Note: the PDK is modified. The flow below ran on IHP SG13G2 with a modified .lib file, in which the cells' delays, pin capacitances and power were randomly rescaled. The results are therefore not those of the original IHP SG13G2. The other PDK files (.lef, .gds, wire RC) are unchanged.

### config.mk
export PLATFORM = ihp-sg13g2
export DESIGN_NAME = lb_fifo_csr
export DESIGN_NICKNAME = d
export VERILOG_FILES = /design/src/rtl/lb_fifo_csr_pkg.sv /design/src/rtl/lb_fifo_sync.sv /design/src/rtl/lb_fifo_csr.sv
export SDC_FILE = /design/constraint.sdc
export NUM_CORES = 1
export LEC_CHECK = 0
export ABC_AREA = 0
export BUFFER_PORTS_ARGS = -buffer_cell sg13g2_buf_2
export CAP_MARGIN = 40
export CORE_ASPECT_RATIO = 0.8
export CORE_UTILIZATION = 34
export DETAILED_ROUTE_END_ITERATION = 10
export LIB_FILES = /design/modified/sg13g2_stdcell_typ_1p20V_25C.lib
export PLACE_DENSITY = 0.63
export SYNTH_ARGS = -nofsm -noshare
export SYNTH_HDL_FRONTEND = slang
export SYNTH_HIERARCHICAL = 1
export SYNTH_SLANG_ARGS = --single-unit
### constraint.sdc
create_clock -name clk -period 4.1 [get_ports clk]
set_input_delay 0.205 -clock clk [delete_from_list [all_inputs] [get_ports clk]]
set_output_delay 0.205 -clock clk [all_outputs]
set_load 0.005 [all_outputs]
### src/rtl/lb_fifo_csr_pkg.sv
// Package for lb_fifo_csr: register offsets, STATUS/CTRL/IRQ_EN bit positions,
// field widths and the offset decoder shared by the CSR block.
// Optional interrupt feature is enabled with macro LB_FIFO_CSR_IRQ_EN.
package lb_fifo_csr_pkg;

    // Register offsets, decoded from address bits [7:0]
    localparam logic [7:0] OFF_TXDATA = 8'h00;
    localparam logic [7:0] OFF_RXDATA = 8'h04;
    localparam logic [7:0] OFF_STATUS = 8'h08;
    localparam logic [7:0] OFF_CTRL   = 8'h0C;
    localparam logic [7:0] OFF_IRQ_EN = 8'h10;
    localparam int         OFF_W      = 8;

    // STATUS layout
    localparam int ST_TX_COUNT_LSB = 0;
    localparam int ST_RX_COUNT_LSB = 8;
    localparam int ST_COUNT_W      = 8;
    localparam int ST_TX_FULL      = 16;
    localparam int ST_RX_EMPTY     = 17;
    localparam int ST_RXUF         = 18;
    localparam int ST_RXOF         = 19;
    localparam int ST_WERR         = 20;
    localparam int ST_W            = 21;

    // CTRL layout
    localparam int CTRL_TX_FLUSH = 0;
    localparam int CTRL_RX_FLUSH = 1;
    localparam int CTRL_RX_EN    = 2;

    // IRQ_EN layout
    localparam int IRQ_RX_NOT_EMPTY = 0;
    localparam int IRQ_TX_EMPTY     = 1;
    localparam int IRQ_ERR          = 2;
    localparam int IRQ_EN_W         = 3;

    typedef enum logic [2:0] {
        REG_TXDATA,
        REG_RXDATA,
        REG_STATUS,
        REG_CTRL,
        REG_IRQ_EN,
        REG_NONE
    } reg_sel_e;

    // Map a byte offset onto a register select; anything unmapped is REG_NONE
    function automatic reg_sel_e decode_offset(input logic [OFF_W-1:0] off);
        reg_sel_e sel;
        case (off)
            OFF_TXDATA: sel = REG_TXDATA;
            OFF_RXDATA: sel = REG_RXDATA;
            OFF_STATUS: sel = REG_STATUS;
            OFF_CTRL:   sel = REG_CTRL;
            OFF_IRQ_EN: sel = REG_IRQ_EN;
            default:    sel = REG_NONE;
        endcase
        return sel;
    endfunction

endpackage

### src/rtl/lb_fifo_sync.sv
// Synchronous FIFO with occupancy count, full/empty flags and a flush input.
// Flush dominates push/pop; a push into a full FIFO is taken only when a pop
// happens in the same cycle. DEPTH must be a power of two so that the
// pointers wrap naturally.
module lb_fifo_sync #(
    parameter int DATA_W = 32,
    parameter int DEPTH  = 8
) (
    input  logic                     clk,
    input  logic                     rst,
    input  logic                     flush,
    input  logic                     push,
    input  logic [DATA_W-1:0]        push_data,
    input  logic                     pop,
    output logic [DATA_W-1:0]        head_data,
    output logic [$clog2(DEPTH):0]   count,
    output logic                     full,
    output logic                     empty
);
    localparam int PTR_W = $clog2(DEPTH);
    localparam int CNT_W = PTR_W + 1;

    logic [DATA_W-1:0] mem_q [DEPTH];
    logic [PTR_W-1:0]  wr_ptr_q, wr_ptr_d;
    logic [PTR_W-1:0]  rd_ptr_q, rd_ptr_d;
    logic [CNT_W-1:0]  count_q, count_d;
    logic              push_ok;
    logic              pop_ok;

    assign full      = (count_q == CNT_W'(DEPTH));
    assign empty     = (count_q == '0);
    assign count     = count_q;
    assign head_data = mem_q[rd_ptr_q];

    // Next-state for pointers and count; flush clears everything
    always_comb begin
        pop_ok   = pop && !empty;
        push_ok  = push && (!full || pop_ok);
        wr_ptr_d = wr_ptr_q;
        rd_ptr_d = rd_ptr_q;
        count_d  = count_q;
        if (flush) begin
            wr_ptr_d = '0;
            rd_ptr_d = '0;
            count_d  = '0;
        end else begin
            if (push_ok) begin
                wr_ptr_d = wr_ptr_q + PTR_W'(1);
            end
            if (pop_ok) begin
                rd_ptr_d = rd_ptr_q + PTR_W'(1);
            end
            case ({push_ok, pop_ok})
                2'b10:   count_d = count_q + CNT_W'(1);
                2'b01:   count_d = count_q - CNT_W'(1);
                default: count_d = count_q;
            endcase
        end
    end

    // Pointer and count registers
    always_ff @(posedge clk) begin
        if (rst) begin
            wr_ptr_q <= '0;
            rd_ptr_q <= '0;
            count_q  <= '0;
        end else begin
            wr_ptr_q <= wr_ptr_d;
            rd_ptr_q <= rd_ptr_d;
            count_q  <= count_d;
        end
    end

    // Storage array; a write that coincides with flush or reset is dropped
    always_ff @(posedge clk) begin
        if (!rst && !flush && push_ok) begin
            mem_q[wr_ptr_q] <= push_data;
        end
    end

endmodule

### src/rtl/lb_fifo_csr.sv
// lb_fifo_csr: local-bus CSR block fronting a TX FIFO (bus -> tx stream) and
// an RX FIFO (rx stream -> bus), with STATUS sticky error flags and CTRL
// flush/enable bits. Reads answer exactly one cycle after lb_ren is accepted.
// Define LB_FIFO_CSR_IRQ_EN to add the IRQ_EN register and the irq output.
module lb_fifo_csr
    import lb_fifo_csr_pkg::*;
#(
    parameter int ADDR_W = 32,
    parameter int DATA_W = 32,
    parameter int DEPTH  = 8
) (
    input  logic                  clk,
    input  logic                  rst,
    input  logic [ADDR_W-1:0]     lb_waddr,
    input  logic [DATA_W-1:0]     lb_wdata,
    input  logic                  lb_wen,
    input  logic [DATA_W/8-1:0]   lb_wstrb,
    output logic                  lb_wready,
    input  logic [ADDR_W-1:0]     lb_raddr,
    input  logic                  lb_ren,
    output logic [DATA_W-1:0]     lb_rdata,
    output logic                  lb_rvalid,
    output logic [DATA_W-1:0]     tx_data,
    output logic                  tx_valid,
    input  logic                  tx_ready,
    input  logic [DATA_W-1:0]     rx_data,
    input  logic                  rx_valid,
    output logic                  rx_ready
`ifdef LB_FIFO_CSR_IRQ_EN
    ,
    output logic                  irq
`endif
);
    localparam int CNT_W = $clog2(DEPTH) + 1;

    reg_sel_e          wr_sel;
    reg_sel_e          rd_sel;
    logic              wr_fire;
    logic              strb_all;
    logic              ctrl_wr;
    logic              rd_accept;

    logic              tx_push, tx_pop, tx_flush;
    logic              tx_full, tx_empty;
    logic [CNT_W-1:0]  tx_count;
    logic [DATA_W-1:0] tx_head;

    logic              rx_push, rx_pop, rx_flush;
    logic              rx_full, rx_empty;
    logic [CNT_W-1:0]  rx_count;
    logic [DATA_W-1:0] rx_head;

    logic              rx_en_q, rx_en_d;
    logic              rxuf_q, rxuf_d;
    logic              rxof_q, rxof_d;
    logic              werr_q, werr_d;
    logic              lb_rvalid_q, lb_rvalid_d;
    logic [DATA_W-1:0] lb_rdata_q, lb_rdata_d;
    logic [DATA_W-1:0] status_word;
    logic [DATA_W-1:0] rd_value;
    logic              unused_addr_bits;

`ifdef LB_FIFO_CSR_IRQ_EN
    logic [IRQ_EN_W-1:0] irq_en_q, irq_en_d;
    logic [IRQ_EN_W-1:0] irq_src;
    logic [IRQ_EN_W-1:0] irq_masked;
    logic                irq_q, irq_d;
`endif

    // Only the low byte of the address selects a register
    assign unused_addr_bits = ^{lb_waddr[ADDR_W-1:OFF_W], lb_raddr[ADDR_W-1:OFF_W]};

    assign wr_sel    = decode_offset(lb_waddr[OFF_W-1:0]);
    assign rd_sel    = decode_offset(lb_raddr[OFF_W-1:0]);

    assign lb_wready = !((wr_sel == REG_TXDATA) && tx_full);
    assign wr_fire   = lb_wen && lb_wready;
    assign strb_all  = &lb_wstrb;
    assign ctrl_wr   = wr_fire && (wr_sel == REG_CTRL) && lb_wstrb[0];

    // A read is accepted when lb_ren is high and no response is on the bus;
    // the cycle carrying lb_rvalid never starts a new read.
    assign rd_accept = lb_ren && !lb_rvalid_q;

    assign tx_push   = wr_fire && (wr_sel == REG_TXDATA) && strb_all;
    assign tx_pop    = tx_valid && tx_ready;
    assign tx_flush  = ctrl_wr && lb_wdata[CTRL_TX_FLUSH];
    assign tx_valid  = !tx_empty;
    assign tx_data   = tx_head;

    assign rx_ready  = rx_en_q && !rx_full;
    assign rx_push   = rx_valid && rx_ready;
    assign rx_pop    = rd_accept && (rd_sel == REG_RXDATA) && !rx_empty;
    assign rx_flush  = ctrl_wr && lb_wdata[CTRL_RX_FLUSH];

    assign lb_rvalid = lb_rvalid_q;
    assign lb_rdata  = lb_rdata_q;

    lb_fifo_sync #(
        .DATA_W (DATA_W),
        .DEPTH  (DEPTH)
    ) u_tx_fifo (
        .clk       (clk),
        .rst       (rst),
        .flush     (tx_flush),
        .push      (tx_push),
        .push_data (lb_wdata),
        .pop       (tx_pop),
        .head_data (tx_head),
        .count     (tx_count),
        .full      (tx_full),
        .empty     (tx_empty)
    );

    lb_fifo_sync #(
        .DATA_W (DATA_W),
        .DEPTH  (DEPTH)
    ) u_rx_fifo (
        .clk       (clk),
        .rst       (rst),
        .flush     (rx_flush),
        .push      (rx_push),
        .push_data (rx_data),
        .pop       (rx_pop),
        .head_data (rx_head),
        .count     (rx_count),
        .full      (rx_full),
        .empty     (rx_empty)
    );

    // Pack the STATUS word from FIFO state and the sticky flags
    always_comb begin
        status_word = '0;
        status_word[ST_TX_COUNT_LSB +: ST_COUNT_W] = ST_COUNT_W'(tx_count);
        status_word[ST_RX_COUNT_LSB +: ST_COUNT_W] = ST_COUNT_W'(rx_count);
        status_word[ST_TX_FULL]  = tx_full;
        status_word[ST_RX_EMPTY] = rx_empty;
        status_word[ST_RXUF]     = rxuf_q;
        status_word[ST_RXOF]     = rxof_q;
        status_word[ST_WERR]     = werr_q;
    end

    // Read mux: value returned for the currently addressed register
    always_comb begin
        rd_value = '0;
        case (rd_sel)
            REG_RXDATA: rd_value = rx_empty ? '0 : rx_head;
            REG_STATUS: rd_value = status_word;
            REG_CTRL:   rd_value[CTRL_RX_EN] = rx_en_q;
`ifdef LB_FIFO_CSR_IRQ_EN
            REG_IRQ_EN: rd_value[IRQ_EN_W-1:0] = irq_en_q;
`endif
            default:    rd_value = '0;
        endcase
    end

    // Next-state for control bits, sticky flags and the read response.
    // A STATUS read clears the sticky flags, but an event in the same cycle
    // sets them again so it is never lost.
    always_comb begin
        rx_en_d     = ctrl_wr ? lb_wdata[CTRL_RX_EN] : rx_en_q;

        rxuf_d      = (rd_accept && (rd_sel == REG_STATUS)) ? 1'b0 : rxuf_q;
        rxof_d      = (rd_accept && (rd_sel == REG_STATUS)) ? 1'b0 : rxof_q;
        werr_d      = (rd_accept && (rd_sel == REG_STATUS)) ? 1'b0 : werr_q;
        if (rd_accept && (rd_sel == REG_RXDATA) && rx_empty) begin
            rxuf_d = 1'b1;
        end
        if (rx_valid && rx_en_q && rx_full) begin
            rxof_d = 1'b1;
        end
        if (wr_fire && (wr_sel == REG_TXDATA) && !strb_all) begin
            werr_d = 1'b1;
        end

        lb_rvalid_d = rd_accept;
        lb_rdata_d  = rd_accept ? rd_value : '0;
    end

    // CSR state registers
    always_ff @(posedge clk) begin
        if (rst) begin
            rx_en_q     <= 1'b1;
            rxuf_q      <= 1'b0;
            rxof_q      <= 1'b0;
            werr_q      <= 1'b0;
            lb_rvalid_q <= 1'b0;
            lb_rdata_q  <= '0;
        end else begin
            rx_en_q     <= rx_en_d;
            rxuf_q      <= rxuf_d;
            rxof_q      <= rxof_d;
            werr_q      <= werr_d;
            lb_rvalid_q <= lb_rvalid_d;
            lb_rdata_q  <= lb_rdata_d;
        end
    end

`ifdef LB_FIFO_CSR_IRQ_EN
    assign irq_src[IRQ_RX_NOT_EMPTY] = !rx_empty;
    assign irq_src[IRQ_TX_EMPTY]     = tx_empty;
    assign irq_src[IRQ_ERR]          = rxuf_q | rxof_q | werr_q;

    for (genvar gi = 0; gi < IRQ_EN_W; gi++) begin : g_irq_mask
        assign irq_masked[gi] = irq_en_q[gi] & irq_src[gi];
    end

    // Interrupt enable register update and registered interrupt
    always_comb begin
        irq_en_d = irq_en_q;
        if (wr_fire && (wr_sel == REG_IRQ_EN) && lb_wstrb[0]) begin
            irq_en_d = lb_wdata[IRQ_EN_W-1:0];
        end
        irq_d = |irq_masked;
    end

    // Interrupt registers
    always_ff @(posedge clk) begin
        if (rst) begin
            irq_en_q <= '0;
            irq_q    <= 1'b0;
        end else begin
            irq_en_q <= irq_en_d;
            irq_q    <= irq_d;
        end
    end

    assign irq = irq_q;
`endif

endmodule

### ihp-sg13g2_excerpts/config.mk
# Some lines of ihp-sg13g2/config.mk
# The design's config.mk overrides what is set with ?=.
export DONT_USE_CELLS += \
sg13g2_lgcp_1 \
sg13g2_sighold \
sg13g2_slgcp_1 \
sg13g2_dfrbp_2
export CORE_MARGIN ?= 17.5
export PLACE_DENSITY ?= 0.65
export MIN_ROUTING_LAYER    ?= Metal2
export MAX_ROUTING_LAYER    ?= Metal5
### ihp-sg13g2_excerpts/tech.lef
# Some lines of ihp-sg13g2/lef/sg13g2_tech.lef
LAYER Metal2
  TYPE ROUTING ;
  DIRECTION VERTICAL ;
  PITCH 0.48 ;
  WIDTH 0.20 ;
END Metal2
LAYER Metal3
  TYPE ROUTING ;
  DIRECTION HORIZONTAL ;
  PITCH 0.42 ;
  WIDTH 0.20 ;
END Metal3
LAYER Metal4
  TYPE ROUTING ;
  DIRECTION VERTICAL ;
  PITCH 0.48 ;
  WIDTH 0.20 ;
END Metal4
LAYER Metal5
  TYPE ROUTING ;
  DIRECTION HORIZONTAL ;
  PITCH 0.42 ;
  WIDTH 0.20 ;
END Metal5
# Some lines of ihp-sg13g2/lef/sg13g2_stdcell.lef
SITE CoreSite
  CLASS CORE ;
  SIZE 0.48 BY 3.78 ;
END CoreSite
### ihp-sg13g2_excerpts/setRC.tcl
# Some lines of ihp-sg13g2/setRC.tcl
# Resistance in kohm and capacitance in pF, per um of wire. Final timing uses extracted values instead.
set_layer_rc -layer Metal2 -resistance 2.53519E-03 -capacitance 1.69121E-04
set_layer_rc -layer Metal3 -resistance 1.54329E-03 -capacitance 1.82832E-04
set_layer_rc -layer Metal4 -resistance 6.31424E-04 -capacitance 1.66454E-04
set_layer_rc -layer Metal5 -resistance 6.84051E-04 -capacitance 8.57431E-05
set_wire_rc -signal -resistance 2.07259E-03 -capacitance 1.73072E-04
set_wire_rc -clock -resistance 2.48603E-03 -capacitance 1.44812E-04
### ihp-sg13g2_excerpts/modified/cells.lib
/* modified .lib: these are not the original PDK's values */
/* Excerpt of the modified library that the flow read. Cells: for some kinds of gate, the type with
   the most instances after synthesis of the first run. Some cells of the worst setup path after
   layout of the first run are included. Some of that path's arcs have their delay table, with only
   the index points near the path's slews and loads. Of an arc's conditions, only those that set its
   delay on the path are kept. The other tables are samples, cut to their first index points.
   Everything else is left out. */
/* /design/modified/sg13g2_stdcell_typ_1p20V_25C.lib (modified) */
library (sg13g2_stdcell_typ_1p20V_25C) {
  delay_model : table_lookup;
  capacitive_load_unit (1,pf);
  leakage_power_unit : "1pW";
  time_unit : "1ns";
  voltage_unit : "1V";
  input_threshold_pct_fall : 50;
  input_threshold_pct_rise : 50;
  nom_voltage : 1.2;
  output_threshold_pct_fall : 50;
  output_threshold_pct_rise : 50;
  slew_lower_threshold_pct_fall : 20;
  slew_lower_threshold_pct_rise : 20;
  slew_upper_threshold_pct_fall : 80;
  slew_upper_threshold_pct_rise : 80;
  power_lut_template (POWER_7x7ds1) {
    variable_1 : input_transition_time;
    variable_2 : total_output_net_capacitance;
  }
  lu_table_template (TIMING_DELAY_7x7ds1) {
    variable_1 : input_net_transition;
    variable_2 : total_output_net_capacitance;
  }
  power_lut_template (passive_POWER_7x1ds1) {
    variable_1 : input_transition_time;
  }
  cell (sg13g2_a21oi_1) {
    area : 9.072;
    cell_leakage_power : 77.8444;
    pin (Y) {
      direction : "output";
      function : "!((A1*A2)+B1)";
      max_capacitance : 0.3;
      timing () {
        related_pin : "A1";
        timing_sense : negative_unate;
        timing_type : combinational;
        cell_rise (TIMING_DELAY_7x7ds1) {
          index_1 ("0.0186, 0.0966");
          index_2 ("0.001, 0.0234, 0.039");
          values ( \
            "0.0600451, 0.22874, 0.343982", \
            "0.0929892, 0.270287, 0.386072" \
          );
        }
      }
    }
    pin (A1) {
      direction : "input";
      capacitance : 0.00373726;
    }
    pin (A2) {
      direction : "input";
      capacitance : 0.00378137;
    }
    pin (B1) {
      direction : "input";
      capacitance : 0.00356908;
    }
  }
  cell (sg13g2_and2_1) {
    area : 9.072;
    cell_leakage_power : 141.738;
    pin (X) {
      direction : "output";
      function : "(A*B)";
      max_capacitance : 0.3;
      timing () {
        related_pin : "B";
        timing_sense : positive_unate;
        timing_type : combinational;
        cell_rise (TIMING_DELAY_7x7ds1) {
          index_1 ("0.0966, 0.174, 0.3294");
          index_2 ("0.001, 0.0234");
          values ( \
            "0.155726, 0.262263", \
            "0.187976, 0.296346", \
            "0.234494, 0.346726" \
          );
        }
      }
    }
    pin (A) {
      direction : "input";
      capacitance : 0.0030765;
    }
    pin (B) {
      direction : "input";
      capacitance : 0.00306871;
    }
  }
  cell (sg13g2_buf_1) {
    area : 7.2576;
    cell_leakage_power : 124.658;
    pin (X) {
      direction : "output";
      function : "A";
      max_capacitance : 0.3;
      timing () {
        related_pin : "A";
        timing_sense : positive_unate;
        timing_type : combinational;
        cell_rise (TIMING_DELAY_7x7ds1) {
          index_1 ("0.6408, 1.263");
          index_2 ("0.0234, 0.039, 0.0648");
          values ( \
            "0.286359, 0.335935, 0.418183", \
            "0.362448, 0.411933, 0.493525" \
          );
        }
      }
      internal_power () {
        related_pin : "A";
        rise_power (POWER_7x7ds1) {
          index_1 ("0.0186, 0.0966");
          index_2 ("0.001, 0.0234, 0.039");
          values ( \
            "0.00365723, 0.00391963, 0.00391289", \
            "0.00348355, 0.00369863, 0.00374778" \
          );
        }
      }
    }
    pin (A) {
      direction : "input";
      capacitance : 0.00212759;
    }
  }
  cell (sg13g2_dfrbpq_1) {
    area : 48.9888;
    cell_leakage_power : 495.201;
    pin (Q) {
      direction : "output";
      function : "IQ";
      max_capacitance : 0.3;
      timing () {
        related_pin : "CLK";
        timing_sense : non_unate;
        timing_type : rising_edge;
        cell_rise (TIMING_DELAY_7x7ds1) {
          index_1 ("0.0186, 0.0966");
          index_2 ("0.039, 0.0648, 0.108");
          values ( \
            "0.336387, 0.427662, 0.579481", \
            "0.38498, 0.4758, 0.627719" \
          );
        }
      }
    }
    pin (CLK) {
      direction : "input";
      capacitance : 0.00379446;
      internal_power () {
        rise_power (passive_POWER_7x1ds1) {
          index_1 ("0.0186, 0.0966, 0.174");
          values ( \
            "0.00751182, 0.00724914, 0.00726709" \
          );
        }
      }
    }
    pin (D) {
      direction : "input";
      capacitance : 0.00194488;
    }
    pin (RESET_B) {
      direction : "input";
      capacitance : 0.00696872;
    }
    ff (IQ,IQN) {
      clear : "RESET_B'";
      clocked_on : "CLK";
      next_state : "D";
    }
  }
  cell (sg13g2_inv_1) {
    area : 5.4432;
    cell_leakage_power : 44.7323;
    pin (Y) {
      direction : "output";
      function : "!(A)";
      max_capacitance : 0.3;
      timing () {
        related_pin : "A";
        timing_sense : negative_unate;
        timing_type : combinational;
        cell_fall (TIMING_DELAY_7x7ds1) {
          index_1 ("0.0966, 0.174");
          index_2 ("0.0234, 0.039, 0.0648");
          values ( \
            "0.147312, 0.194353, 0.267075", \
            "0.189869, 0.245215, 0.324822" \
          );
        }
      }
    }
    pin (A) {
      direction : "input";
      capacitance : 0.0031542;
    }
  }
  cell (sg13g2_mux2_1) {
    area : 18.144;
    cell_leakage_power : 165.047;
    pin (X) {
      direction : "output";
      function : "(!S*A0)+(S*A1)";
      max_capacitance : 0.3;
      timing () {
        related_pin : "S";
        timing_sense : negative_unate;
        timing_type : combinational;
        when : "(A0 * !A1)";
        cell_fall (TIMING_DELAY_7x7ds1) {
          index_1 ("0.174, 0.3294");
          index_2 ("0.001, 0.0234, 0.039");
          values ( \
            "0.280236, 0.375772, 0.428549", \
            "0.324484, 0.420156, 0.472788" \
          );
        }
      }
      internal_power () {
        related_pin : "S";
        rise_power (POWER_7x7ds1) {
          index_1 ("0.0186, 0.0966, 0.174");
          index_2 ("0.001, 0.0234, 0.039");
          values ( \
            "0.00825986, 0.00860621, 0.00863123", \
            "0.00817674, 0.00850552, 0.00855867", \
            "0.00814835, 0.0084127, 0.00846876" \
          );
        }
      }
    }
    pin (A0) {
      direction : "input";
      capacitance : 0.00300299;
    }
    pin (A1) {
      direction : "input";
      capacitance : 0.00311538;
    }
    pin (S) {
      direction : "input";
      capacitance : 0.00545433;
    }
  }
  cell (sg13g2_nand2_1) {
    area : 7.2576;
    cell_leakage_power : 69.8712;
    pin (Y) {
      direction : "output";
      function : "!(A*B)";
      max_capacitance : 0.3;
    }
    pin (A) {
      direction : "input";
      capacitance : 0.00378057;
    }
    pin (B) {
      direction : "input";
      capacitance : 0.00390134;
    }
  }
  cell (sg13g2_nand2b_2) {
    area : 14.5152;
    pin (Y) {
      direction : "output";
      function : "!(!A_N*B)";
      max_capacitance : 0.6;
      timing () {
        related_pin : "A_N";
        timing_sense : positive_unate;
        timing_type : combinational;
        cell_rise (TIMING_DELAY_7x7ds1) {
          index_1 ("0.0966, 0.174");
          index_2 ("0.001, 0.0468");
          values ( \
            "0.144874, 0.237967", \
            "0.180822, 0.275443" \
          );
        }
      }
    }
    pin (A_N) {
      direction : "input";
      capacitance : 0.00288158;
    }
    pin (B) {
      direction : "input";
      capacitance : 0.00735651;
    }
  }
  cell (sg13g2_nor2_1) {
    area : 7.2576;
    cell_leakage_power : 48.9249;
    pin (Y) {
      direction : "output";
      function : "!(A+B)";
      max_capacitance : 0.3;
    }
    pin (A) {
      direction : "input";
      capacitance : 0.00352719;
    }
    pin (B) {
      direction : "input";
      capacitance : 0.00338611;
    }
  }
  cell (sg13g2_nor4_2) {
    area : 21.7728;
    pin (Y) {
      direction : "output";
      function : "!(A+B+C+D)";
      max_capacitance : 0.6;
      timing () {
        related_pin : "A";
        timing_sense : negative_unate;
        timing_type : combinational;
        cell_rise (TIMING_DELAY_7x7ds1) {
          index_1 ("0.0186, 0.0966, 0.174");
          index_2 ("0.001, 0.0468");
          values ( \
            "0.107868, 0.374531", \
            "0.13256, 0.399756", \
            "0.148715, 0.418704" \
          );
        }
      }
    }
    pin (A) {
      direction : "input";
      capacitance : 0.0066803;
    }
    pin (B) {
      direction : "input";
      capacitance : 0.00663191;
    }
    pin (C) {
      direction : "input";
      capacitance : 0.00657959;
    }
    pin (D) {
      direction : "input";
      capacitance : 0.00641941;
    }
  }
  cell (sg13g2_o21ai_1) {
    area : 9.072;
    cell_leakage_power : 70.9184;
    pin (Y) {
      direction : "output";
      function : "!((A1+A2)*B1)";
      max_capacitance : 0.3;
      timing () {
        related_pin : "A1";
        timing_sense : negative_unate;
        timing_type : combinational;
        cell_rise (TIMING_DELAY_7x7ds1) {
          index_1 ("0.0186, 0.0966, 0.174");
          index_2 ("0.001, 0.0234, 0.039");
          values ( \
            "0.0681783, 0.2281, 0.337604", \
            "0.0972553, 0.261153, 0.370945", \
            "0.116162, 0.28944, 0.399635" \
          );
        }
      }
    }
    pin (A1) {
      direction : "input";
      capacitance : 0.00485503;
    }
    pin (A2) {
      direction : "input";
      capacitance : 0.00481046;
    }
    pin (B1) {
      direction : "input";
      capacitance : 0.00462187;
    }
  }
  cell (sg13g2_or4_1) {
    area : 14.5152;
    cell_leakage_power : 146.449;
    pin (X) {
      direction : "output";
      function : "(A+B+C+D)";
      max_capacitance : 0.3;
      timing () {
        related_pin : "A";
        timing_sense : positive_unate;
        timing_type : combinational;
        cell_rise (TIMING_DELAY_7x7ds1) {
          index_1 ("0.174, 0.3294, 0.6408");
          index_2 ("0.0234, 0.039");
          values ( \
            "0.223789, 0.270471", \
            "0.273325, 0.320071", \
            "0.347284, 0.393325" \
          );
        }
      }
    }
    pin (A) {
      direction : "input";
      capacitance : 0.002769;
    }
    pin (B) {
      direction : "input";
      capacitance : 0.00267195;
    }
    pin (C) {
      direction : "input";
      capacitance : 0.0026369;
    }
    pin (D) {
      direction : "input";
      capacitance : 0.00254905;
    }
  }
  cell (sg13g2_tiehi) {
    area : 7.2576;
    cell_leakage_power : 33.6783;
    pin (L_HI) {
      direction : "output";
      function : "1";
    }
  }
  cell (sg13g2_xor2_1) {
    area : 14.5152;
    cell_leakage_power : 101.649;
    pin (X) {
      direction : "output";
      function : "(A^B)";
      max_capacitance : 0.3;
      timing () {
        related_pin : "A";
        timing_sense : non_unate;
        timing_type : combinational;
        cell_rise (TIMING_DELAY_7x7ds1) {
          index_1 ("0.0186, 0.0966");
          index_2 ("0.001, 0.0234");
          values ( \
            "0.0845657, 0.27456", \
            "0.125769, 0.322224" \
          );
        }
      }
    }
    pin (A) {
      direction : "input";
      capacitance : 0.00586018;
    }
    pin (B) {
      direction : "input";
      capacitance : 0.00523832;
    }
  }
}
(results with the modified .lib)
Use of the excerpt's cells after synthesis of the first run
{"cell_type": "mux2_1", "n": 578, "area_um2": 10487.2}
{"cell_type": "dfrbpq_1", "n": 575, "area_um2": 28168.6}
{"cell_type": "buf_1", "n": 95, "area_um2": 689.5}
{"cell_type": "nor2_1", "n": 43, "area_um2": 312.1}
{"cell_type": "and2_1", "n": 29, "area_um2": 263.1}
{"cell_type": "o21ai_1", "n": 21, "area_um2": 190.5}
{"cell_type": "nand2_1", "n": 18, "area_um2": 130.6}
{"cell_type": "inv_1", "n": 16, "area_um2": 87.1}
{"cell_type": "a21oi_1", "n": 12, "area_um2": 108.9}
{"cell_type": "or4_1", "n": 8, "area_um2": 116.1}
{"cell_type": "xor2_1", "n": 8, "area_um2": 116.1}
{"cell_type": "tiehi", "n": 3, "area_um2": 21.8}
{"cell_type": "nor4_2", "n": 2, "area_um2": 43.5}
{"cell_type": "nand2b_2", "n": 2, "area_um2": 29.0}
{"cell_type": "other types (21)", "n": 319, "area_um2": 8882.9}
{"cell_type": "total", "n": 1729, "area_um2": 49647.0}

Worst setup path after layout of the first run, arc by arc
With extracted wires. A load is pins plus wire; the timer also models wire resistance, so a delay can differ from the table's value at that load.
{"block": "layout_launch", "path_kind": "register to register", "launch_clk_at_ns": 0.3824}
{"cell_type": "dfrbpq_1", "pins": "CLK -> Q", "edge_in_out": "rise -> rise", "wire_delay_in_ns": 0.0000, "input_slew_ns": 0.0314, "load_pF": 0.0497, "arc_delay_ns": 0.3813, "out_arrival_ns": 0.7637}
{"cell_type": "or4_1", "pins": "A -> X", "edge_in_out": "rise -> rise", "wire_delay_in_ns": 0.0005, "input_slew_ns": 0.2614, "load_pF": 0.0267, "arc_delay_ns": 0.2613, "out_arrival_ns": 1.0255}
{"cell_type": "inv_1", "pins": "A -> Y", "edge_in_out": "rise -> fall", "wire_delay_in_ns": 0.0002, "input_slew_ns": 0.1245, "load_pF": 0.0290, "arc_delay_ns": 0.1803, "out_arrival_ns": 1.2060}
{"cell_type": "nor4_2", "pins": "A -> Y", "edge_in_out": "fall -> rise", "wire_delay_in_ns": 0.0004, "input_slew_ns": 0.1371, "load_pF": 0.0086, "arc_delay_ns": 0.1858, "out_arrival_ns": 1.3921}
{"cell_type": "and2_1", "pins": "B -> X", "edge_in_out": "rise -> rise", "wire_delay_in_ns": 0.0001, "input_slew_ns": 0.1344, "load_pF": 0.0123, "arc_delay_ns": 0.2257, "out_arrival_ns": 1.6179}
{"cell_type": "nand2b_2", "pins": "A_N -> Y", "edge_in_out": "rise -> rise", "wire_delay_in_ns": 0.0002, "input_slew_ns": 0.0980, "load_pF": 0.0177, "arc_delay_ns": 0.1794, "out_arrival_ns": 1.7975}
{"cell_type": "nor2_1", "pins": "B -> Y", "edge_in_out": "rise -> fall", "wire_delay_in_ns": 0.0003, "input_slew_ns": 0.1006, "load_pF": 0.0186, "arc_delay_ns": 0.1013, "out_arrival_ns": 1.8991}
{"cell_type": "nor4_1", "pins": "B -> Y", "edge_in_out": "fall -> rise", "wire_delay_in_ns": 0.0002, "input_slew_ns": 0.0786, "load_pF": 0.0655, "arc_delay_ns": 0.8650, "out_arrival_ns": 2.7644}
{"cell_type": "buf_1", "pins": "A -> X", "edge_in_out": "rise -> rise", "wire_delay_in_ns": 0.0012, "input_slew_ns": 1.0785, "load_pF": 0.0531, "arc_delay_ns": 0.4328, "out_arrival_ns": 3.1984}
{"cell_type": "mux2_1", "pins": "S -> X", "edge_in_out": "rise -> fall", "wire_delay_in_ns": 0.0025, "input_slew_ns": 0.2588, "load_pF": 0.0067, "arc_delay_ns": 0.3286, "out_arrival_ns": 3.5296}
{"block": "layout_path_end", "arrival_time_ns": 3.5296, "required_time_ns": 4.3249, "path_slack_ns": 0.7953}

(results with the modified .lib)
==> impl_metrics.yaml, run 1 <==
drt:
  drtAntennaViolNets: 0
  dr_wl_metal4_um: 772
  wl_metal3_mm: 38.15
  drc: 0
  wl_metal2_mm: 47.38
  via_per_inst: 5.912
  drt-pass1-iter-count: 5
  vias: 14911
  drtIter0Drc: 597
  wl_mm: 86.31
  post_drt_wl_per_cell_um: 34.22
placed_design:
  io_buffer_count: 157
  pre_cts_ws_ns: 0.8080
  place_inst: 2424
  post-dp-hpwl_mm: 63.69
  gp_congestion: 0.4745
floorplanning:
  initial_core_util: 0.3420
  die_x_um: 462.2
  ios: 206
  die-area_sq_um: 174200
  tap_cells: 0
  fp-row-count: 90
  core_sq_um: 145200
  die-height_um: 376.8
clock_tree:
  numCtsBuffers: 89
  postCtsHoldBufs: 0
  cts.sinks: 575
  cts_resized: 0
  clk_transition_reported_paths_ns: 0.03
  clockBufferDepth: 3
  cts_tree: "built"
  postCtsSetupBuffers: 0
  cts-root-buf: "buf_16"
  h-tree-depth: 4
  clk_latency_ns: 0.39
sta:
  setup_ws_ns: 0.7953
  hold_ws_ns: 0.07189
  finalHoldViolations: 0
  worst_slew_pin_slew_ns: 1.079
  relSlewSlack: 0.5699
  fin_setup_tns_ns: 0
  final_max_slew_viol_count: 0
  drv_fanout: 1
  period_share: 0.8060
  post-route-min-period_ns: 3.305
  setup_viol: 0
  grt_setup_unrepaired: "false"
  skew_ns: 0.009708
  fmax_mhz: 302.6
outcome:
  status: "finished, violations left"
  violations: "fanout limit"
power_and_ir_drop:
  p_leak_nw: 3636
  swShare: 0.2260
  pwr_density_cell_nw_per_um2: 182.7
  p_sw_mw: 2.359
  irDropWorstVdd_uv: 2101
  p_int_mw: 8.076
  p_comb_frac: 0.063
  p_clk_frac: 0.394
  seq_power_share: 0.542
yosys:
  synth_comb_area_leader: "multiplexers"
  synth_area_leaders: "dfrbpq_1 (57%), mux2_1 (21%), mux4_1 (9.8%), buf_16 (4.5%), buf_1 (1.4%)"
  synth_mux_area_frac: 0.3095
  ys_types: 35
  synth_flop_cell: "dfrbpq_1"
  yosys_warnings: 5
  yosysTopAreaCell: "dfrbpq_1"
  synth_cells: 1729
  synth_xor_area_frac: 0.002924
  avgSynthCellArea_sq_um: 28.71
  synth_seq_cells: 575
  synth_compound_area_frac: 0.01128
  synth-simple-area-share: 0.03264
  synth.top_cell.area_share: 0.5674
  synth_seq_area_share: 0.5674
  syn_area_sq_um: 49650
final_layout:
  area_delta_synth_final_pct: 15.11
  layout_commonest_cell: "mux2_1"
  antennaDiodeCount: 0
  final_cell_mix: "mux2_1 (578), dfrbpq_1 (575), tiehi (575)"
  post-route-util: 0.3937
  final_cells: 2522
  layout-drive-gt1-share: 0.1118
  final_nets: 2653
  nFillCells: 8464
setup_path:
  cp_max_fo: 8
  regToRegSetupSlack_ns: 0.80
  critical-path-max-stage-delay_ns: 0.87
  cp.arrival_ns: 3.53
  crit_path_start_kind: "flip-flop"
  crit_chain: "or4_1 > inv_1 > nor4_2 > and2_1 > nand2b_2 > nor2_1 > nor4_1 > buf_1 > mux2_1"
  path_buf_inv: 2
  crit_slowest_cell: "nor4_1"
  crit_required_ns: 4.32
  path_class: "reg2reg"
  crit_family: "simple AND/OR/NAND/NOR gates"
  endpoint_kind: "flip-flop"
grt:
  grt_use_total: 0.06408
  antenna_found_initial: 0
  grt_pass1_wl_mm: 129.8
  grt_pass1_vias: 16784
  grt_overflow_total: 0
  grt_max_degree: 17
run:
  drv_cap: 0
min_path:
  hold_class: "in2reg"
[metrics by stage]
step	power [mW]	cell area [sq um]
floorplan	6.207	53800
global placement	6.329	52740
detailed placement	6.367	52740
CTS	10.50	57150
global route	10.80	57150
finish	10.44	57150
[cell type report]
type                    count  area, sq um  share of cell area
repair buffers            314         2616             0.04578
flip-flops and latches    575        28170              0.4929
clock buffers              98         4414             0.07724
inverters                  16        87.09            0.001524
multi-input cells         944        17690              0.3095
tie cells                 575         4173             0.07302
[flip-flops by register name, indices dropped and copies added (netlist names), 3 cells and up, named ones only]
register,cells
u_tx_fifo/count,4
lb_rdata,32
u_rx_fifo/mem_q,256
u_tx_fifo/mem_q,256
u_tx_fifo/rd_ptr_q,3
u_rx_fifo/rd_ptr_q,3
u_rx_fifo/count,4
u_rx_fifo/wr_ptr_q,3
u_tx_fifo/wr_ptr_q,3
[tightest hold or removal path: cells and delay by family]
family,cells,cell delay [ns]
AND/OR/NAND/NOR,2,0.13
buffers and inverters,1,0.07
[kinds of logic (layout without fill, tap and decap cells)]
logic type,count (synthesis),in the layout
XOR/XNOR,10,10
AO/OA/AOI/OAI,54,54
flip-flops,575,575
multiplexers,706,706
buffers and inverters,207,428
other,3,575
AND/OR/NAND/NOR,174,174
[worst paths after layout]
kind	end	startpoint	cells past startpoint
worst max register to register	u_rx_fifo/mem_q[3][9]$_DFFE_PP_	u_rx_fifo/count[3]$_SDFFE_PP0P_	9
worst min-delay path	lb_rvalid$_SDFF_PP0_	lb_ren	3
worst max-delay path	u_rx_fifo/mem_q[3][9]$_DFFE_PP_	u_rx_fifo/count[3]$_SDFFE_PP0P_	9
worst min register to register	rxof_q$_SDFFE_PP0P_	rxof_q$_SDFFE_PP0P_	2
[power by group through the flow]
stage	clock network, mW	registers (mW)	logic, mW
after floorplan	0	5.65	0.553
after global placement	0	5.69	0.638
after detailed placement	0	5.71	0.654
after CTS	4.18	5.66	0.661
after global routing	4.38	5.69	0.727
final	4.12	5.66	0.661
[per-layer routing]
layer / up-vias / track usage / part of all wire
Metal1: 7889 / - / -
Metal2: 6877 / 0.1564 / 0.55
Metal3: 143 / 0.1046 / 0.44
Metal4: 2 / 0 / 0.0089
Metal5: - / 0 / 0.000081
[cell usage after synthesis (8+ instances only)]
cell,instances
a21oi_1,12
a221oi_1,8
a22oi_1,11
and2_1,29
buf_1,95
buf_16,49
buf_4,28
buf_8,13
dfrbpq_1,575
inv_1,16
mux2_1,578
mux4_1,128
nand2_1,18
nand2b_1,8
nand3_1,9
nand4_1,8
nor2_1,43
nor2b_1,12
nor3_1,8
nor4_1,11
o21ai_1,21
or4_1,8
xor2_1,8
(Power assumes the default switching activity.)
==> inputs of run 2 (changes only) <==
==> constraint.sdc (replaced) <==
create_clock -name clk -period 3.1 [get_ports clk]
set_input_delay 0.155 -clock clk [delete_from_list [all_inputs] [get_ports clk]]
set_output_delay 0.155 -clock clk [all_outputs]
set_load 0.005 [all_outputs]
(results with the modified .lib)
==> impl_metrics.yaml, run 2 (synthesis results as in run 1) <==
setup_path:
  endpoint_kind: "flip-flop"
  r2r_cells: 10
  cp.arrival_ns: 3.05
  crit_required_ns: 3.33
  path_class: "reg2reg"
  cp_max_fo: 8
  crit_path_start_kind: "flip-flop"
floorplanning:
  initial_core_util: 0.3420
  die_x_um: 462.2
  ios: 206
  die-height_um: 376.8
  core_sq_um: 145200
  tap_cells: 0
  fp-row-count: 90
  die-area_sq_um: 174200
run:
  drv_cap: 0
placed_design:
  place_inst: 2447
  io_buffer_count: 157
  postPlaceCellArea_sq_um: 53070
  post-dp-hpwl_mm: 63.66
  gp_congestion: 0.4721
sta:
  worst_slew_pin_slew_ns: 0.5139
  fmax_mhz: 354.1
  post-route-min-period_ns: 2.824
  grt_setup_unrepaired: "false"
  setup_viol: 0
  skew_ns: 0.01187
  fin_setup_tns_ns: 0
  period_share: 0.9110
  drv_fanout: 1
  final_max_slew_viol_count: 0
  relSlewSlack: 0.7950
  finalHoldViolations: 0
drt:
  vias: 14945
  drc: 0
  drtAntennaViolNets: 0
  drtIter0Drc: 521
  wl_mm: 86.42
  post_drt_wl_per_cell_um: 33.90
  via_per_inst: 5.863
  drt-pass1-iter-count: 4
final_layout:
  final_area_sq_um: 57550
  final_cell_mix: "mux2_1 (578), dfrbpq_1 (575), tiehi (575)"
  area_delta_synth_final_pct: 15.92
  final_nets: 2680
  layout-drive-gt1-share: 0.1248
  antennaDiodeCount: 0
  layout_commonest_cell: "mux2_1"
  nFillCells: 8390
  final_cells: 2549
power_and_ir_drop:
  p_leak_nw: 3637
  pwr_density_cell_nw_per_um2: 239.7
  irDropWorstVdd_uv: 3535
clock_tree:
  cts_resized: 0
  postCtsHoldBufs: 4
  clk_latency_ns: 0.40
  cts-root-buf: "buf_16"
  cts.sinks: 575
  cts_tree: "built"
  numCtsBuffers: 89
  clockBufferDepth: 3
  postCtsSetupBuffers: 0
  clk_transition_reported_paths_ns: 0.03
  h-tree-depth: 4
min_path:
  hold_depth: 3
  hold_class: "in2reg"
grt:
  grt_overflow_total: 0
  antenna_found_initial: 0
  grt_pass1_vias: 16882
  grt_use_total: 0.06419
  grt_pass1_wl_mm: 130.1
  grt_max_degree: 17
outcome:
  violations: "fanout limit"
  status: "finished, violations left"
run 2: worst max-delay path, cell delays in order, from the launching register on:
cell,delay (ns)
dfrbpq_1,0.38
or4_1,0.27
inv_1,0.18
nor4_2,0.17
and2_1,0.23
nand2b_2,0.19
o21ai_1,0.16
nor4_1,0.28
buf_8,0.19
buf_1,0.27
mux2_1,0.34
run 2: layout make-up:
class | instances | area [sq um] | area share
sequential | 575 | 28170 | 0.4895
multi-input combinational | 944 | 17690 | 0.3074
clock buffer | 98 | 4414 | 0.07670
tie | 575 | 4173 | 0.07251
timing repair buffer | 341 | 3017 | 0.05243
inverter | 16 | 87.09 | 0.001513
run 2: layer usage:
| layer | track usage | vias up | wire length, um |
|---|---|---|---|
| Metal5 | 0 | - | 0 |
| Metal4 | 0.0005019 | 0 | 864 |
| Metal3 | 0.1028 | 134 | 37750 |
| Metal2 | 0.1587 | 6862 | 47810 |
| Metal1 | - | 7949 | - |
run 2: report_power, final:
group	total (mW)	switching [mW]	internal (mW)
Sequential	7.48	0.187	7.30
Clock	5.44	2.52	2.91
Combinational	0.876	0.404	0.473
run 2: worst paths after layout:
check	from	endpoint	slack, ns
hold / removal	lb_wdata[2]	rx_en_q$_SDFFE_PP1P_	0.08
setup reg to reg	u_rx_fifo/count[3]$_SDFFE_PP0P_	u_rx_fifo/mem_q[5][12]$_DFFE_PP_	0.28
setup / recovery	u_rx_fifo/count[3]$_SDFFE_PP0P_	u_rx_fifo/mem_q[5][12]$_DFFE_PP_	0.28
hold reg to reg	rxuf_q$_SDFFE_PP0P_	rxuf_q$_SDFFE_PP0P_	0.41
run 2: per-stage QoR:
stage	util	hold WS (ns)	setup WS (ns)	total power [mW]
final	0.3964	0.08355	0.2759	13.80
after detailed placement	0.3656	0.3961	0.3128	8.413
after CTS	0.3964	0.004220	0.2517	13.88
after global routing	0.3964	0.01827	0.01594	14.27
after floorplan	-	0.2215	0.6235	8.209
after global placement	0.3656	0.3901	0.3367	8.369
==> inputs of run 3 (changes only) <==
--- a/config.mk
+++ b/config.mk
@@ -8,11 +8,13 @@
 export ABC_AREA = 0
 export BUFFER_PORTS_ARGS = -buffer_cell sg13g2_buf_2
 export CAP_MARGIN = 40
+export CELL_PAD_IN_SITES_DETAIL_PLACEMENT = 1
+export CELL_PAD_IN_SITES_GLOBAL_PLACEMENT = 2
 export CORE_ASPECT_RATIO = 0.8
 export CORE_UTILIZATION = 34
 export DETAILED_ROUTE_END_ITERATION = 10
 export LIB_FILES = /design/modified/sg13g2_stdcell_typ_1p20V_25C.lib
-export PLACE_DENSITY = 0.63
+export PLACE_DENSITY = 0.75
 export SYNTH_ARGS = -nofsm -noshare
 export SYNTH_HDL_FRONTEND = slang
 export SYNTH_HIERARCHICAL = 1
(results with the modified .lib)
==> impl_metrics.yaml, run 3 (synthesis results as in run 1) <==
outcome:
  status: "finished, violations left"
  violations: "fanout limit"
drt:
  vias: 15052
  via_per_inst: 5.928
  drtAntennaViolNets: 0
  post_drt_wl_per_cell_um: 36.37
  drt-pass1-iter-count: 4
  drtIter0Drc: 461
  wl_mm: 92.35
  drc: 0
grt:
  grt_pass1_vias: 17327
  antenna_found_initial: 0
  grt_pass1_wl_mm: 138.4
  grt_use_total: 0.06871
  grt_overflow_total: 0
  grt_max_degree: 17
sta:
  setup_viol: 0
  relSlewSlack: 0.7268
  finalHoldViolations: 0
  post-route-min-period_ns: 2.789
  fmax_mhz: 358.5
  worst_slew_pin_slew_ns: 0.6850
  drv_fanout: 2
  period_share: 0.8998
  skew_ns: 0.01174
  grt_setup_unrepaired: "false"
  fin_setup_tns_ns: 0
  final_max_slew_viol_count: 0
final_layout:
  layout-drive-gt1-share: 0.1277
  final_nets: 2669
  post-route-util: 0.3958
  area_delta_synth_final_pct: 15.74
  final_cell_mix: "mux2_1 (578), dfrbpq_1 (575), tiehi (575)"
  final_area_sq_um: 57460
  layout_commonest_cell: "mux2_1"
setup_path:
  path_class: "reg2reg"
  cp_max_fo: 7
  cp.arrival_ns: 3.02
  worstSetupStartpoint: "u_rx_fifo/count[2]$_SDFFE_PP0P_"
  crit_required_ns: 3.33
  endpoint_kind: "flip-flop"
  crit_path_start_kind: "flip-flop"
  r2r_start: "u_rx_fifo/count[2]$_SDFFE_PP0P_"
clock_tree:
  clk_latency_ns: 0.40
  cts_resized: 0
  postCtsSetupBuffers: 0
  numCtsBuffers: 89
  cts_tree: "built"
  h-tree-depth: 4
  clk_transition_reported_paths_ns: 0.03
  cts-root-buf: "buf_16"
  clockBufferDepth: 3
  postCtsHoldBufs: 3
  cts.sinks: 575
run:
  drv_cap: 0
power_and_ir_drop:
  pwr_density_cell_nw_per_um2: 241.3
  p_leak_nw: 3520
  irDropWorstVdd_uv: 3924
floorplanning:
  die-height_um: 376.8
  die_x_um: 462.2
  initial_core_util: 0.3420
  tap_cells: 0
  fp-row-count: 90
  core_sq_um: 145200
  die-area_sq_um: 174200
  ios: 206
placed_design:
  io_buffer_count: 157
  post-dp-hpwl_mm: 68.06
  gp_congestion: 0.4704
  postPlaceCellArea_sq_um: 52990
min_path:
  hold_class: "in2reg"
  worstHoldStart: "lb_wdata[2]"
==> run 3: cell types whose count changed in the layout (fill, tap and decap cells not counted) <==
cell	delta
dlygate4sd3_1	-1
antennanp	+1
buf_2	+6
buf_1	-16
buf_8	-2
buf_4	+2
==> run 3: area by class of cell <==
cell class | instances | area [sq um]
Antenna cell | 1 | 5.443
Clock buffer | 98 | 4414
Fill cell | 9104 | 87710
Inverter | 16 | 87.09
Multi-Input combinational cell | 944 | 17690
Sequential cell | 575 | 28170
Tie cell | 575 | 4173
Timing Repair Buffer | 330 | 2921
==> run 3: path summary, 6_finish.rpt <==
| kind | depth (start not counted) | endpoint | slack [ns] |
|---|---|---|---|
| min | 3 | rx_en_q$_SDFFE_PP1P_ | 0.08 |
| min reg2reg | 2 | rxuf_q$_SDFFE_PP0P_ | 0.41 |
| max | 10 | u_rx_fifo/mem_q[2][8]$_DFFE_PP_ | 0.31 |
| max reg2reg | 10 | u_rx_fifo/mem_q[2][8]$_DFFE_PP_ | 0.31 |
==> run 3: stage by stage <==
stage | std cells | setup WS [ns] | power, mW | hold slack, ns
finish | 2539 | 0.3107 | 13.87 | 0.08223
global route | 2538 | 0.1005 | 14.39 | 0.02446
detailed placement | 2437 | 0.2777 | 8.442 | 0.3966
CTS | 2538 | 0.2732 | 13.98 | 0.009195
floorplan | 2301 | 0.6235 | 8.209 | 0.2215
global placement | 2437 | 0.3048 | 8.392 | 0.3801
==> run 3: critical path, stage by stage (launching register included) <==
cell,delay [ns]
dfrbpq_1,0.32
or4_1,0.23
inv_1,0.20
nor4_2,0.20
and2_1,0.24
nand2b_2,0.20
nor2_1,0.11
nor4_1,0.27
buf_2,0.26
buf_1,0.29
mux2_1,0.33
==> run 3: where the power goes <==
part           total [mW]  switching [mW]  internal, mW
Sequential           7.49           0.194          7.30
Combinational       0.890           0.418         0.472
Clock                5.49            2.57          2.92
==> run 3: metal layers <==
layer   global-route usage  vias up  routed length (um)
Metal1                   -     7944                   -
Metal2              0.1687     7028               51020
Metal3              0.1114       80               40960
Metal4                   0        0                 373
Metal5                   0        -                   0
